[src/rtl/sd_loader_pkg.sv]
// Shared types and defaults for the SD configuration stream loader.
package sd_loader_pkg;

  typedef enum logic [2:0] {
    IDLE,
    LOAD,
    FLUSH,
    DRAIN,
    DONE,
    ERR
  } state_t;

  localparam int DATA_W_DEF  = 16;
  localparam int LEN_W_DEF   = 32;
  localparam int TIMEOUT_DEF = 1048576;

endpackage

[src/rtl/sd_bit_packer.sv]
// Serial-to-parallel packer: cfg_clk edge detect, MSB-first shift register,
// bit counter and left-justified view of a partial word.
module sd_bit_packer
  import sd_loader_pkg::*;
#(
  parameter int DATA_W = DATA_W_DEF
) (
  input  logic              clk_i,
  input  logic              reset_i,
  input  logic              clear_i,
  input  logic              en_i,
  input  logic              flush_i,
  input  logic              cfg_clk_i,
  input  logic              cfg_dat_i,
  output logic              cap_o,
  output logic              word_done_o,
  output logic [DATA_W-1:0] word_o,
  output logic [DATA_W-1:0] partial_o
);

  localparam int BW = $clog2(DATA_W);

  logic              prev_clk_q, prev_clk_d;
  logic [DATA_W-1:0] shift_q, shift_d;
  logic [BW-1:0]     bit_cnt_q, bit_cnt_d;
  logic [BW:0]       pad;

  always_comb begin
    prev_clk_d  = cfg_clk_i;
    cap_o       = en_i && !prev_clk_q && cfg_clk_i;
    word_o      = {shift_q[DATA_W-2:0], cfg_dat_i};
    word_done_o = cap_o && (bit_cnt_q == BW'(DATA_W - 1));
    // Zero-pad the LSBs so the captured bits sit at the top of the word.
    pad         = (BW+1)'(DATA_W) - {1'b0, bit_cnt_q};
    partial_o   = shift_q << pad;
    shift_d     = shift_q;
    bit_cnt_d   = bit_cnt_q;
    if (clear_i || flush_i) begin
      shift_d   = '0;
      bit_cnt_d = '0;
    end else if (cap_o) begin
      shift_d   = word_o;
      bit_cnt_d = bit_cnt_q + BW'(1);
    end
  end

  always_ff @(posedge clk_i) begin
    if (reset_i) begin
      prev_clk_q <= 1'b0;
      shift_q    <= '0;
      bit_cnt_q  <= '0;
    end else begin
      prev_clk_q <= prev_clk_d;
      shift_q    <= shift_d;
      bit_cnt_q  <= bit_cnt_d;
    end
  end

endmodule

[src/rtl/sd_stream_loader.sv]
// Packs the SD reader's serial config stream into FIFO words, with a one-entry
// pending slot for FIFO-full retries, reader throttling and length tracking.
module sd_stream_loader
  import sd_loader_pkg::*;
#(
  parameter int DATA_W  = DATA_W_DEF,
  parameter int LEN_W   = LEN_W_DEF,
  parameter int TIMEOUT = TIMEOUT_DEF
) (
  input  logic              clk_i,
  input  logic              reset_i,
  input  logic              start_i,
  input  logic [LEN_W-1:0]  len_bits_i,
  input  logic              cfg_clk_i,
  input  logic              cfg_dat_i,
  output logic              cfg_hold_o,
  input  logic              fifo_prog_full_i,
  input  logic              fifo_full_i,
  output logic [DATA_W-1:0] fifo_din_o,
  output logic              fifo_wr_en_o,
  output logic              dat_done_o,
  output logic              busy_o,
  output logic              timeout_o,
  output logic              overflow_o,
  output logic [LEN_W-1:0]  word_cnt_o
);

  localparam int IW = $clog2(TIMEOUT + 1);

  state_t            state_q, state_d;
  logic [LEN_W-1:0]  rem_q, rem_d;
  logic [IW-1:0]     idle_q, idle_d;
  logic              pend_valid_q, pend_valid_d;
  logic [DATA_W-1:0] pend_q, pend_d;
  logic              wr_en_q, wr_en_d;
  logic [DATA_W-1:0] din_q, din_d;
  logic [LEN_W-1:0]  word_cnt_q, word_cnt_d;
  logic              done_q, done_d;
  logic              timeout_q, timeout_d;
  logic              overflow_q, overflow_d;
  logic              busy_q, busy_d;
  logic              hold_q, hold_d;

  logic              start_ok, flush, cap_en, cap, word_done, new_word;
  logic [DATA_W-1:0] word, partial, new_data;

  sd_bit_packer #(.DATA_W(DATA_W)) u_packer (
    .clk_i       (clk_i),
    .reset_i     (reset_i),
    .clear_i     (start_ok),
    .en_i        (cap_en),
    .flush_i     (flush),
    .cfg_clk_i   (cfg_clk_i),
    .cfg_dat_i   (cfg_dat_i),
    .cap_o       (cap),
    .word_done_o (word_done),
    .word_o      (word),
    .partial_o   (partial)
  );

  always_comb begin
    state_d      = state_q;
    rem_d        = rem_q;
    idle_d       = idle_q;
    pend_valid_d = pend_valid_q;
    pend_d       = pend_q;
    wr_en_d      = 1'b0;
    din_d        = din_q;
    word_cnt_d   = word_cnt_q;
    done_d       = done_q;
    timeout_d    = timeout_q;
    overflow_d   = overflow_q;
    flush        = (state_q == FLUSH);
    cap_en       = (state_q == LOAD) && (rem_q != '0);
    start_ok     = start_i && (len_bits_i != '0) && (state_q inside {IDLE, DONE, ERR});
    new_word     = word_done || flush;
    new_data     = flush ? partial : word;

    // The pending word always goes out before a word completed in the same cycle.
    if (pend_valid_q) begin
      if (!fifo_full_i) begin
        wr_en_d      = 1'b1;
        din_d        = pend_q;
        pend_valid_d = new_word;
        if (new_word) pend_d = new_data;
      end else if (new_word) begin
        overflow_d = 1'b1;
      end
    end else if (new_word) begin
      if (!fifo_full_i) begin
        wr_en_d = 1'b1;
        din_d   = new_data;
      end else begin
        pend_valid_d = 1'b1;
        pend_d       = new_data;
      end
    end

    case (state_q)
      LOAD: begin
        if (cap) begin
          rem_d  = rem_q - LEN_W'(1);
          idle_d = '0;
          if (rem_q == LEN_W'(1)) state_d = word_done ? DRAIN : FLUSH;
        end else if (hold_q) begin
          idle_d = '0;
        end else begin
          idle_d = idle_q + IW'(1);
          if (idle_d == IW'(TIMEOUT)) begin
            state_d   = ERR;
            timeout_d = 1'b1;
          end
        end
      end
      FLUSH: state_d = DRAIN;
      DRAIN: begin
        if (!pend_valid_q) begin
          state_d = DONE;
          done_d  = 1'b1;
        end
      end
      default: ;
    endcase

    if (start_ok) begin
      state_d      = LOAD;
      rem_d        = len_bits_i;
      idle_d       = '0;
      pend_valid_d = 1'b0;
      wr_en_d      = 1'b0;
      done_d       = 1'b0;
      timeout_d    = 1'b0;
      overflow_d   = 1'b0;
      word_cnt_d   = '0;
    end else if (wr_en_d && (word_cnt_q != '1)) begin
      word_cnt_d = word_cnt_q + LEN_W'(1);
    end

    busy_d = (state_d == LOAD) || (state_d == FLUSH) || (state_d == DRAIN);
    hold_d = fifo_prog_full_i || pend_valid_q || (state_q != LOAD);
  end

  always_ff @(posedge clk_i) begin
    if (reset_i) begin
      state_q      <= IDLE;
      rem_q        <= '0;
      idle_q       <= '0;
      pend_valid_q <= 1'b0;
      pend_q       <= '0;
      wr_en_q      <= 1'b0;
      din_q        <= '0;
      word_cnt_q   <= '0;
      done_q       <= 1'b0;
      timeout_q    <= 1'b0;
      overflow_q   <= 1'b0;
      busy_q       <= 1'b0;
      hold_q       <= 1'b0;
    end else begin
      state_q      <= state_d;
      rem_q        <= rem_d;
      idle_q       <= idle_d;
      pend_valid_q <= pend_valid_d;
      pend_q       <= pend_d;
      wr_en_q      <= wr_en_d;
      din_q        <= din_d;
      word_cnt_q   <= word_cnt_d;
      done_q       <= done_d;
      timeout_q    <= timeout_d;
      overflow_q   <= overflow_d;
      busy_q       <= busy_d;
      hold_q       <= hold_d;
    end
  end

  assign cfg_hold_o   = hold_q;
  assign fifo_din_o   = din_q;
  assign fifo_wr_en_o = wr_en_q;
  assign dat_done_o   = done_q;
  assign busy_o       = busy_q;
  assign timeout_o    = timeout_q;
  assign overflow_o   = overflow_q;
  assign word_cnt_o   = word_cnt_q;

endmodule

[config.mk]
export PLATFORM = asap7
export DESIGN_NAME = sd_stream_loader
export DESIGN_NICKNAME = d
export VERILOG_FILES = /design/src/rtl/sd_loader_pkg.sv /design/src/rtl/sd_bit_packer.sv /design/src/rtl/sd_stream_loader.sv
export SDC_FILE = /design/constraint.sdc
export NUM_CORES = 1
export LEC_CHECK = 0
export BUFFER_PORTS_ARGS = -buffer_cell BUFx2_ASAP7_75t_R
export CAP_MARGIN = 0
export CORE_MARGIN = 1
export CORE_UTILIZATION = 35
export CORNER = WC
export CTS_BUF_LIST = BUFx8_ASAP7_75t_R
export DETAILED_ROUTE_END_ITERATION = 10
export PLACE_DENSITY = 0.57
export SLEW_MARGIN = 0
export SYNTH_ARGS = -nofsm -noshare
export SYNTH_HDL_FRONTEND = slang
export SYNTH_SLANG_ARGS = --single-unit
[constraint.sdc]
# times in ps, capacitances in fF
create_clock -name clk_i -period 1025 [get_ports clk_i]
set_input_delay 102.5 -clock clk_i [delete_from_list [all_inputs] [get_ports clk_i]]
set_output_delay 102.5 -clock clk_i [all_outputs]
set_load 0.5 [all_outputs]
Word level (Yosys, flattened, before mapping)
Cells that the tools add are included.
{"block": "totals", "regBits": 148, "input_bits": 39, "output_inout_bits": 54, "elab_cells": 100}
{"block": "classes", "add_sub_neg": 5, "eq_ne": 15, "n_shift": 1, "n_mux": 30, "n_bitwise": 3, "n_reduce_logical": 30}
{"operator": "16-bit two-way mux", "count": 10}
{"operator": "32-bit two-way mux", "count": 3}
{"operator": "32-bit nonzero test", "count": 2}
{"operator": "21-bit two-way mux", "count": 2}
{"operator": "32-bit by 1-bit adder with 32-bit output, second input constant", "count": 1}
{"operator": "32-bit by 1-bit == test with 1-bit output, second input constant", "count": 1}
{"operator": "32-bit != test, second input constant", "count": 1}
{"operator": "32-bit by 1-bit subtractor with 32-bit output, second input constant", "count": 1}
{"operator": "21-bit by 1-bit adder with 21-bit output, second input constant", "count": 1}
{"operator": "21-bit == test, second input constant", "count": 1}
{"operator": "3-bit two-way mux", "count": 6}
{"operator": "16-bit by 5-bit << shifter with 16-bit output", "count": 1}
{"operator": "3-bit by 2-bit == test with 1-bit output, second input constant", "count": 4}
{"operator": "3-bit one-hot mux with 3 select lines", "count": 1}
{"operator": "3-bit AND reduction", "count": 3}
{"operator": "1-bit two-way mux", "count": 8}
{"operator": "2-bit nonzero test", "count": 4}
{"operator": "1-bit logical AND", "count": 7}
{"operator": "3-bit by 1-bit == test with 1-bit output, second input constant", "count": 2}
{"operator": "3-bit == test, second input constant", "count": 2}
{"operator": "1-bit logical OR", "count": 6}
{"operator": "5-bit by 4-bit subtractor with 5-bit output, first input constant", "count": 1}
{"operator": "4-bit by 1-bit adder with 4-bit output, second input constant", "count": 1}
{"operator": "4-bit == test, second input constant", "count": 1}
{"operator": "9 further kinds", "count": 14}

Logic depth before layout (Yosys ltp)
Gate-level depths: netlist of the first run.
{"block": "logic_depth", "ltp_word": 13, "ltp_mapped": 10, "depth_no_buf": 6}

Modules after synthesis
From an unflattened synthesis of the first run, not the netlist that was laid out.
{"block": "hier_totals", "hier_cells": 1083, "hier_area_um2": 129.193}
{"module": "sd_stream_loader", "instances": 1, "cells_each": 819, "area_per_inst_um2": 100.733, "seq_area_each_um2": 37.033}
{"module": "sd_bit_packer", "instances": 1, "cells_each": 264, "area_per_inst_um2": 28.460, "seq_area_each_um2": 5.832}

Least setup slack after synthesis of the first run
OpenSTA, ideal clock, no wires.
{"block": "synth_path", "kind": "input -> register", "startpoint": "in len_bits_i[14]", "endpoint": "reg rem_q[8]", "setup_ps": 28.3, "arrival_ps": 525.1, "path_slack_ps": 471.6, "cell_stages": 9, "path_buffers": 3, "cell_sequence": "OR4x1 OR5x1 OR4x1 BUFx3 AND2x2 BUFx2 BUFx2 AOI211x1 OA21x2"}
{"block": "synth_between", "elab_chain_len": 5, "elab_cells_between_ends": 7, "cone_classes": "1 x mux; 6 x reduce/logical"}
{"element": "start: declaration", "line": "sd_stream_loader.sv:13", "text": "input logic [LEN_W-1:0] len_bits_i,"}
{"element": "32-bit nonzero test *", "line": "sd_stream_loader.sv:75", "text": "start_ok = start_i && (len_bits_i != '0) && (state_q inside {IDLE, DONE, ERR});"}
{"element": "1-bit logical AND * (2 in series)", "line": "sd_stream_loader.sv:75"}
{"element": "2-bit nonzero test (no source line)"}
{"element": "2-bit AND reduction (no source line)"}
{"element": "end signal: assignment", "line": "sd_stream_loader.sv:160", "text": "rem_q <= rem_d;"}
{"element": "end: declaration", "line": "sd_stream_loader.sv:31", "text": "logic [LEN_W-1:0] rem_q, rem_d;"}
Mark *: on every way between the ends. The rest lies on a longest branch, timed or not.
A chain may end at the register's enable or synchronous reset.

Worst setup path in the final report of the first run
{"block": "layout_path", "startpoint": "reg state_q[1]", "endpoint": "reg rem_q[23]"}
{"block": "layout_between", "elab_chain_len": 6, "elab_cells_between_ends": 13, "cone_classes": "3 x eq/ne; 1 x mux; 9 x reduce/logical"}
{"element": "start: declaration", "line": "sd_stream_loader.sv:30", "text": "state_t state_q, state_d;"}
{"element": "start signal: assignment", "line": "sd_stream_loader.sv:159", "text": "state_q <= state_d;"}
{"element": "3-bit by 1-bit == test with 1-bit output", "line": "sd_stream_loader.sv:74, sd_stream_loader.sv:99"}
{"element": "1-bit logical AND", "line": "sd_stream_loader.sv:74", "text": "cap_en = (state_q == LOAD) && (rem_q != '0);"}
{"element": "1-bit logical AND (2 in series)", "line": "sd_bit_packer.sv:30", "text": "cap_o = en_i && !prev_clk_q && cfg_clk_i;"}
{"element": "2-bit nonzero test (no source line)"}
{"element": "2-bit AND reduction (no source line)"}
Several ways; a longest one is shown, not always the timed one.

==> impl_results.md, run 1 <==
* Status: completed
* Global-route wire length before repair at 4870 um
* Adder-cell share of the synthesized area at 0.0953%
* Syn Nets at 1187
* Chip Height at 21.8 um
* Final Hold Fails at 0
* Switch share at 28.4%
* FP Rows at 73
* Skew-Pair Late Insertion Delay at 99 ps
* Flops & latches, synth at 148
* Final ANT Viol Nets at 0
* Largest net degree at the start of global routing at 45
* # port buffers at 92
* Num CTS Buffers at 17
* Synth top area share at 31.4%
* Arrival time at the worst endpoint at 814 ps
* Slew Limit Fails at 0
* Compound-Gate Fraction of Synth Area at 29.7%
* Slew of the pin with the lowest slew margin at 260 ps
* HP Class: input port to flop
* Postcts setup bufs at 0
* Cells along the critical path: INVx1, OR3x1, NOR2x1, AND2x2, AND5x1, OR3x1
* Tmin final at 727 ps
* Crit Path Class: flop to flop
* Clock tree buffer depth at 2
* Post-Layout Inst Area at 144 um^2
* Critical-path top delay cell: NOR2x1
* Seq pwr share at 49.3%
* Worst-path clk slew at 28 ps
* Syn avg cell area at 0.120 um^2
* Pre-CTS setup slack at 308 ps
* Final hold slack at 42.0 ps
* Post-Route WL at 3140 um
* Fin worst setup slack at 298 ps
* Xor and xnor area share after synthesis at 1.17%
* Setup crit end kind: flop
* Crit path top cell by count: OR3x1
* Number of global-route vias before repair at 9245
* Synth Cell Area at 138 um^2
* Setup violations, final at 0
* Clock Skews at 10.8 ps
* Wire per inst at 2.44 um
* Crit path required time at 1112 ps
* Max incr delay on CP at 150 ps
* Distinct cell type count after synthesis at 39
* Total gr overflow at 0
* Die area at 477 um^2
* Starting DRT DRC Count at 314
* CTS sink count at 148
* Hold_buf cts at 0
* Post-DP HPWL at 2260 um
* Utilization after layout at 36.9%
* NumNets Final at 1169
* Vias/cell at 8.11
* Area contributors post-synth: DFFHQNx1 31%, OA211x2 7.6%, BUFx2 7.2%
* P_sw at 0.0829 mW
* Internal at 0.207 mW
* Combinational cell fraction of total power at 14.5%
* Routed via count at 10446
* Layout fillers at 1948
* Diode count at 0
* H-tree level count at 4
* Share of cells above drive strength 1 at 33.5%
* Placed Instance Area at 139 um^2
* Setup TNS at 0 ps
* Total GRT Usage at 7.83%
* Initial core utilization at 35.3%
* Seq/Total Area, Yosys at 31.4%
* CTS tree: built
* Maxcap violations at 0
* Synthesized instance count at 1148
* Worst slew margin at 18.7%
* PwrDens at 2030 nW/um^2
* Core area at 390 um^2
* Post-synthesis simple-gate area fraction at 26.4%
* First-pass DRT Iterations at 4
* DRC violations left at 0
* Final worst-path cycle share at 70.9%
* Max Freq at 1.38 GHz
* Placer Congestion at 0.553
* RSZ-0062 raised after global routing: no
* Die W at 21.8 um
* Yosys top cell by area: DFFHQNx1
* Worst Setup Start Kind: flop
* Synthesis Warnings at 1
* P_leak at 1860 nW
* Area Overhead vs Synth at 4.45%
* Combinational family with the most area after synthesis: compound AO/OA/AOI/OAI gates
* Num ports at 93
* Post-CTS Resized at 0
* Root Buffer: BUFx8
* Clock power frac at 36.3%
* Worst VDD drop at 790 uV
* Worst Path Max Fanout at 39
metrics by stage:
stage	power, mW	std cells
after floorplan	0.185	1148
after global placement	0.190	1257
after detailed placement	0.190	1257
after CTS	0.293	1288
after global routing	0.300	1288
final	0.291	1288
placed cells by master, fill, tap and decap left out, types with 16 or more instances in the layout:
| master | netlist | routed |
|---|---|---|
| AO32x1 | 27 | 27 |
| BUFx2 | 136 | 101 |
| OR4x1 | 30 | 30 |
| NOR2x1 | 32 | 32 |
| NAND2x1 | 53 | 53 |
| BUFx8 | 0 | 17 |
| AO21x1 | 66 | 66 |
| INVx1 | 113 | 112 |
| AOI211x1 | 19 | 19 |
| OAI21x1 | 34 | 34 |
| AOI21x1 | 18 | 18 |
| OA21x2 | 57 | 57 |
| OA211x2 | 90 | 90 |
| AND4x1 | 16 | 16 |
| AND3x1 | 61 | 61 |
| OR2x2 | 39 | 39 |
| DFFHQNx1 | 148 | 148 |
| AND2x2 | 38 | 38 |
| OR3x1 | 73 | 73 |
critical path: cells and delay by family, from the launching register on:
kind                   cells  cell delay (ps)
buffers and inverters      1               53
AND/OR/NAND/NOR            5              543
flip-flops                 1              112
kinds of logic (layout without fill, tap and decap cells):
logic type	after synthesis	count (layout)
flops	148	148
simple gates	386	386
xor+xnor	10	10
buf+inv	254	248
compound gates	349	349
fa+ha+maj	1	1
power groups by stage:
stage          combinational, mW  clock [mW]  sequential, mW
2_1_floorplan             0.0376           0           0.147
4_1_cts                   0.0422       0.107           0.143
6_report                  0.0421       0.106           0.144
5_1_grt                   0.0442       0.112           0.144
3_3_place_gp              0.0420           0           0.148
3_5_place_dp              0.0420           0           0.148
synth_stat cells:
cell type    n
DFFHQNx1   148
OA22x2       1
BUFx3        3
MAJx2        1
NAND3x1      7
OA21x2      57
NAND2x1     53
AND5x1      15
AOI221x1     3
NOR2x1      32
AOI211x1    19
XOR2x2       4
XNOR2x2      6
AOI22x1      5
AO221x1     13
OA211x2     90
BUFx6f       2
AO22x1       5
AND4x1      16
OR2x4        1
AND3x1      61
OR5x2        1
OR4x2        1
INVx1      113
AO211x2      4
AO21x1      66
AO31x2       2
OAI21x1     34
OAI22x1      3
OR5x1       11
OA31x2       2
OR2x2       39
AOI21x1     18
AND2x2      38
OR3x1       73
OR4x1       30
NOR3x1       8
BUFx2      136
AO32x1      27
sequential cells by signal (all words and copies together) (netlist names), 3 cells and up:
name and count:
rem_q 32, pend_q 16, u_packer.shift_q 16, u_packer.bit_cnt_q 4
fifo_din_o 16, word_cnt_o 32, idle_q 21, state_q 3
cell type report:
type	instances	area, um^2	share of cell area (%)
Multi-Input combinational cell	746	79.1	55.0
Sequential cell	148	43.2	30.0
Timing Repair Buffer	104	7.65	5.32
Inverter	113	4.96	3.45
Tap cell	146	4.26	2.96
Clock buffer	17	2.97	2.07
Clock inverter	14	1.69	1.18
final timing paths:
kind | start | end | slack [ps] | cells after the start
worst max-delay path | state_q[1]$_SDFF_PP0_ | rem_q[23]$_SDFFE_PP0P_ | 298 | 6
worst min register to register | dat_done_o$_SDFFE_PP0P_ | dat_done_o$_SDFFE_PP0P_ | 80 | 1
worst max register to register | state_q[1]$_SDFF_PP0_ | rem_q[23]$_SDFFE_PP0P_ | 298 | 6
worst min-delay path | len_bits_i[6] | rem_q[6]$_SDFFE_PP0P_ | 42 | 3
per-layer routing:
layer  track usage [%]  routed length, um  vias to the layer above  part of all wire [%]
M2                19.5               1340                     5737                    43
M3                14.9               1470                      586                    47
M7                   0                  0                        -                     0
M4                2.15                265                       68                   8.4
M5                1.57                 61                        0                   1.9
M6                   0                  0                        0                     0
M1                   -                  -                     4055                     -
(Power assumes the default switching activity.)
==> run 2: changes to the inputs <==
clock period = 760 ps   (was 1025 ps; I/O delays follow)
==> impl_results.md, run 2 (synthesis results as in run 1) <==
* Max incr delay on CP at 130 ps (-20 ps)
* Worst VDD drop at 922 uV (+17%)
* Arrival time at the worst endpoint at 715 ps (-99 ps)
* Post-DP HPWL at 2270 um (+0.76%)
* Wire per inst at 2.41 um (-1.1%)
* Starting DRT DRC Count at 313 (-0.32%)
* CTS sink count at 148 (unchanged)
* FP Rows at 73 (unchanged)
* Slew of the pin with the lowest slew margin at 272 ps (+12.1 ps)
* Setup violations, final at 0 (unchanged)
* First-pass DRT Iterations at 4 (unchanged)
* Final ANT Viol Nets at 0 (unchanged)
* Setup TNS at 0 ps (unchanged)
* Cells along the critical path: AND4x1, NAND3x1, OR4x1, AND2x2, AND5x1, OR3x1
* Worst-path clk slew at 26 ps (about the same)
* Share of cells above drive strength 1 at 34.0% (+0.49 points)
* Number of global-route vias before repair at 9469 (+2.4%)
* Switch share at 28.3% (-0.14 points)
* Tmin final at 626 ps (-101 ps)
* Initial core utilization at 35.3% (unchanged)
* Slew Limit Fails at 0 (unchanged)
* Post-Route WL at 3130 um (-0.35%)
* Num CTS Buffers at 17 (unchanged)
* Num ports at 93 (unchanged)
* Post-route insts no fill at 1298 (+0.78%)
* Most frequent cells in the layout: 148 x DFFHQNx1, 113 x INVx1, 109 x BUFx2
* Maxcap violations at 0 (unchanged)
* Final Hold Fails at 0 (unchanged)
* DRC violations left at 0 (unchanged)
* H-tree level count at 4 (unchanged)
* M2 wire length at 1320 um (-1.9%)
* P_sw at 0.112 mW (+35%)
* # port buffers at 92 (unchanged)
* Root Buffer: BUFx8
* Largest net degree at the start of global routing at 44 (-2.2%)
* Crit path required time at 849 ps (-263 ps)
* Crit Path Class: flop to flop
* Status: completed
* Clock Skews at 7.32 ps (-3.53 ps)
* Commonest non-fill, non-tap cell in the layout: DFFHQNx1
* Vias/cell at 8.10 (-0.18%)
* Critical-path top delay cell: AND2x2
* P_leak at 1880 nW (+1.1%)
* Clock power frac at 37.0% (+0.7 points)
* Post-CTS Resized at 0 (unchanged)
* Max Freq at 1.60 GHz (+16%)
* Worst Path Max Fanout at 39 (unchanged)
* HP Class: input port to flop
* Internal at 0.282 mW (+37%)
* CTS tree: built
* Seq pwr share at 48.8% (-0.5 points)
* Total gr overflow at 0 (unchanged)
* NumNets Final at 1178 (+0.77%)
* RSZ-0062 raised after global routing: no
* Setup crit end kind: flop
* Area Overhead vs Synth at 5.15%
* Die area at 477 um^2 (unchanged)
* Clock tree buffer depth at 2 (unchanged)
* Die W at 21.8 um (unchanged)
* Postcts setup bufs at 0 (unchanged)
* Hold_buf cts at 0 (unchanged)
* Diode count at 0 (unchanged)
* WL M3 at 1490 um (+1.5%)
* Skew-Pair Late Insertion Delay at 95 ps (-3 ps)
* PwrDens at 2740 nW/um^2 (+35%)
* Worst slew margin at 15.0% (-3.8 points)
* Placer Congestion at 0.564 (+1.8%)
* Global-route wire length before repair at 4860 um (about the same)
* Combinational cell fraction of total power at 14.3% (-0.2 points)
* Final worst-path cycle share at 82.4% (+11 points)
* Chip Height at 21.8 um (unchanged)
* Total GRT Usage at 7.82% (about the same)
* Worst Setup Start Kind: flop
* Routed via count at 10508 (+0.59%)
* M4 wire length at 248 um (-6.4%)
* DP Cell Count at 1266 (+0.72%)
* Core area at 390 um^2 (unchanged)
## run 2: power by group through the flow
stage,clock network [mW],registers (mW),logic [mW]
finish,0.147,0.193,0.0566
global route,0.155,0.194,0.0594
floorplan,0,0.198,0.0502
CTS,0.149,0.193,0.0567
global placement,0,0.200,0.0567
detailed placement,0,0.200,0.0565
## run 2: area by class of cell
| class | count | area [um^2] |
|---|---|---|
| multi-input combinational | 746 | 79.1 |
| fill | 1898 | 245 |
| tap | 146 | 4.26 |
| inverter | 113 | 4.96 |
| sequential | 148 | 43.2 |
| clock buffer | 18 | 3.15 |
| clock inverter | 14 | 1.69 |
| timing repair buffer | 113 | 8.44 |
## run 2: per-layer routing
layer / GRT usage (%) / vias to the layer above / share of wire (%)
M7: 0 / - / 0
M6: 0 / 0 / 0
M5: 1.94 / 0 / 2.2
M4: 2.05 / 73 / 7.9
M3: 15.2 / 579 / 48
M2: 18.9 / 5782 / 42
M1: - / 4074 / -
## run 2: worst max-delay path, delay by kind of cell, from the launching register on
kind,cells,cell delay (ps)
flops,1,112
simple gates,6,496
## run 2: worst paths after layout
| kind | from | to | slack [ps] | cells after the start |
|---|---|---|---|---|
| max | rem_q[21]$_SDFFE_PP0P_ | rem_q[23]$_SDFFE_PP0P_ | 134 | 6 |
| min | cfg_clk_i | u_packer.prev_clk_q$_SDFF_PP0_ | 15 | 2 |
| max reg2reg | rem_q[21]$_SDFFE_PP0P_ | rem_q[23]$_SDFFE_PP0P_ | 134 | 6 |
| min reg2reg | dat_done_o$_SDFFE_PP0P_ | dat_done_o$_SDFFE_PP0P_ | 84 | 1 |
## run 2: metrics by stage
stage               power [mW]  worst slack [ps]  area, um^2  hold WS (ps)  util, %
detailed placement       0.256               130         140          82.8     35.9
floorplan                0.248               219         138          76.6        -
CTS                      0.399               142         145          9.19     37.2
global placement         0.256               136         140          83.2     35.9
global route             0.408               117         145          7.67     37.2
finish                   0.396               134         145          14.5     37.2
==> run 3: changes to the inputs <==
clock period = 640 ps   (was 760 ps; I/O delays follow)
==> impl_results.md, run 3 (synthesis results as in run 1) <==
* Post-Route WL at 3150 um (+0.61%)
* DRC violations left at 0 (unchanged)
* Final Hold Fails at 0 (unchanged)
* Setup TNS at 0 ps (unchanged)
* R2R cell count at 7 (+1)
* Status: completed
* Crit Path Class: flop to flop
* Core area at 390 um^2 (unchanged)
* Largest net degree at the start of global routing at 45 (+2.3%)
* Vias/cell at 7.97 (-1.5%)
* H-tree level count at 4 (unchanged)
* Setup slack, reg-to-reg at 62 ps (-72 ps)
* Chip Height at 21.8 um (unchanged)
* RSZ-0062 raised after global routing: no
* Commonest non-fill, non-tap cell in the layout: DFFHQNx1
* Clock Skews at 7.89 ps (+0.568 ps)
* Initial core utilization at 35.3% (unchanged)
* Post-CTS Resized at 0 (unchanged)
* Tmin final at 578 ps (-47.8 ps)
* Most frequent cells in the layout: 148 x DFFHQNx1, 125 x BUFx2, 112 x INVx1
* Starting DRT DRC Count at 339 (+8.3%)
* Crit path required time at 727 ps (-122 ps)
* Num ports at 93 (unchanged)
* P_leak at 1910 nW (+1.5%)
* Area Overhead vs Synth at 6.35%
* Worst Path Max Fanout at 39 (unchanged)
* Postcts setup bufs at 0 (unchanged)
* Reg2reg start: rem_q[4]$_SDFFE_PP0P_
* Placer Congestion at 0.558 (-1.1%)
* Total gr overflow at 0 (unchanged)
* FP Rows at 73 (unchanged)
* Number of global-route vias before repair at 9364 (-1.1%)
* Worst VDD drop at 1200 uV (+30%)
* Global-route wire length before repair at 4840 um (-0.45%)
* Worst Setup Start Kind: flop
* Die area at 477 um^2 (unchanged)
* Slew Limit Fails at 0 (unchanged)
* CTS tree: built
* Final ANT Viol Nets at 0 (unchanged)
* PwrDens at 3250 nW/um^2 (+19%)
* Setup violations, final at 0 (unchanged)
* Clock tree buffer depth at 2 (unchanged)
* Maxcap violations at 0 (unchanged)
* Post-route insts no fill at 1318 (+1.5%)
* Slew of the pin with the lowest slew margin at 225 ps (-46.8 ps)
* FF-to-FF End: rem_q[9]$_SDFFE_PP0P_
* Arrival time at the worst endpoint at 665 ps (-50 ps)
* Die W at 21.8 um (unchanged)
* Skew-Pair Late Insertion Delay at 96 ps (about the same)
* Setup crit end: rem_q[9]$_SDFFE_PP0P_
* Share of cells above drive strength 1 at 35.2% (+1.2 points)
* Post-DP HPWL at 2310 um (+1.5%)
* Total GRT Usage at 7.81% (-0.0088 points)
* Final worst-path cycle share at 90.3% (+8.0 points)
* Worst setup startpoint: rem_q[4]$_SDFFE_PP0P_
* Max Freq at 1.73 GHz (+8.3%)
* Wire per inst at 2.39 um (-0.92%)
* Diode count at 0 (unchanged)
* HP Class: input port to flop
* # port buffers at 92 (unchanged)
* DP Cell Count at 1283 (+1.3%)
* Routed via count at 10511 (+0.029%)
* Root Buffer: BUFx8
* Worst slew margin at 29.6% (+15 points)
* NumNets Final at 1198 (+1.7%)
* Worst-path clk slew at 29 ps (+2 ps)
* First-pass DRT Iterations at 6 (+2)
* CTS sink count at 148 (unchanged)
* Num CTS Buffers at 17 (unchanged)
* Setup crit end kind: flop
==> run 3: cell types whose count changed in the layout (fill, tap and decap cells not counted), sizes merged <==
cell / change
BUF: +19
CKINVDC: +1
==> run 3: layer usage <==
layer | global-route usage [%] | part of all wire [%] | up-vias | wire length (um)
M2 | 19.3 | 43 | 5784 | 1360
M3 | 14.8 | 47 | 552 | 1470
M5 | 1.87 | 2.0 | 0 | 64
M6 | 0 | 0 | 0 | 0
M1 | - | - | 4114 | -
M4 | 2.14 | 7.9 | 61 | 250
M7 | 0 | 0 | - | 0
==> run 3: cell type report <==
cell class	count	area [um^2]
multi-input cells	746	79.1
inverters	113	4.96
clock buffers	17	2.97
clock inverters	15	2.11
flip-flops and latches	148	43.2
repair buffers	133	9.84
well taps	146	4.26
fillers	1925	243
==> run 3: how the worst min path moves through the flow <==
stage / to / depth (start not counted) / slack (ps) / startpoint
finish: rem_q[13]$_SDFFE_PP0P_ / 3 / 8 / len_bits_i[13]
global route: rem_q[13]$_SDFFE_PP0P_ / 3 / 4 / len_bits_i[13]
CTS: rem_q[6]$_SDFFE_PP0P_ / 3 / 0.3 / len_bits_i[6]
detailed placement: word_cnt_o[31]$_SDFFE_PP0P_ / 1 / 84 / word_cnt_o[31]$_SDFFE_PP0P_
global placement: word_cnt_o[31]$_SDFFE_PP0P_ / 1 / 83 / word_cnt_o[31]$_SDFFE_PP0P_
floorplan: rem_q[3]$_SDFFE_PP0P_ / 2 / 74 / len_bits_i[3]
==> run 3: power breakdown <==
group	total (mW)	internal (mW)	switching, mW
Clock	0.177	0.0820	0.0953
Combinational	0.0700	0.0304	0.0382
Sequential	0.228	0.222	0.00557
==> run 3: worst max-delay path, stage by stage, from the launching register on <==
cell and delay, ps:
DFFHQNx1 98, AND4x1 64, BUFx2 49, NAND2x1 22, OR4x1 94, AND2x2 119
AO22x1 72, AO32x1 45
==> run 3: through the flow <==
stage	hold slack, ps	instance area, um^2	power (mW)	setup WS (ps)	util, %
6_report	8.39	146	0.476	61.9	37.6
3_5_place_dp	83.8	141	0.305	62.4	36.2
5_1_grt	4.13	146	0.488	47.2	37.6
2_1_floorplan	74.3	138	0.294	99.3	-
4_1_cts	0.348	146	0.478	68.2	37.6
3_3_place_gp	83.3	141	0.305	66.8	36.2
==> run 3: what timing repair did <==
| item | in CTS | in global routing |
|---|---|---|
| endpoints found under the setup margin | 0 | 0 |
| hold endpoints to repair | 2 | 1 |
| hold buffers | 2 | 1 |
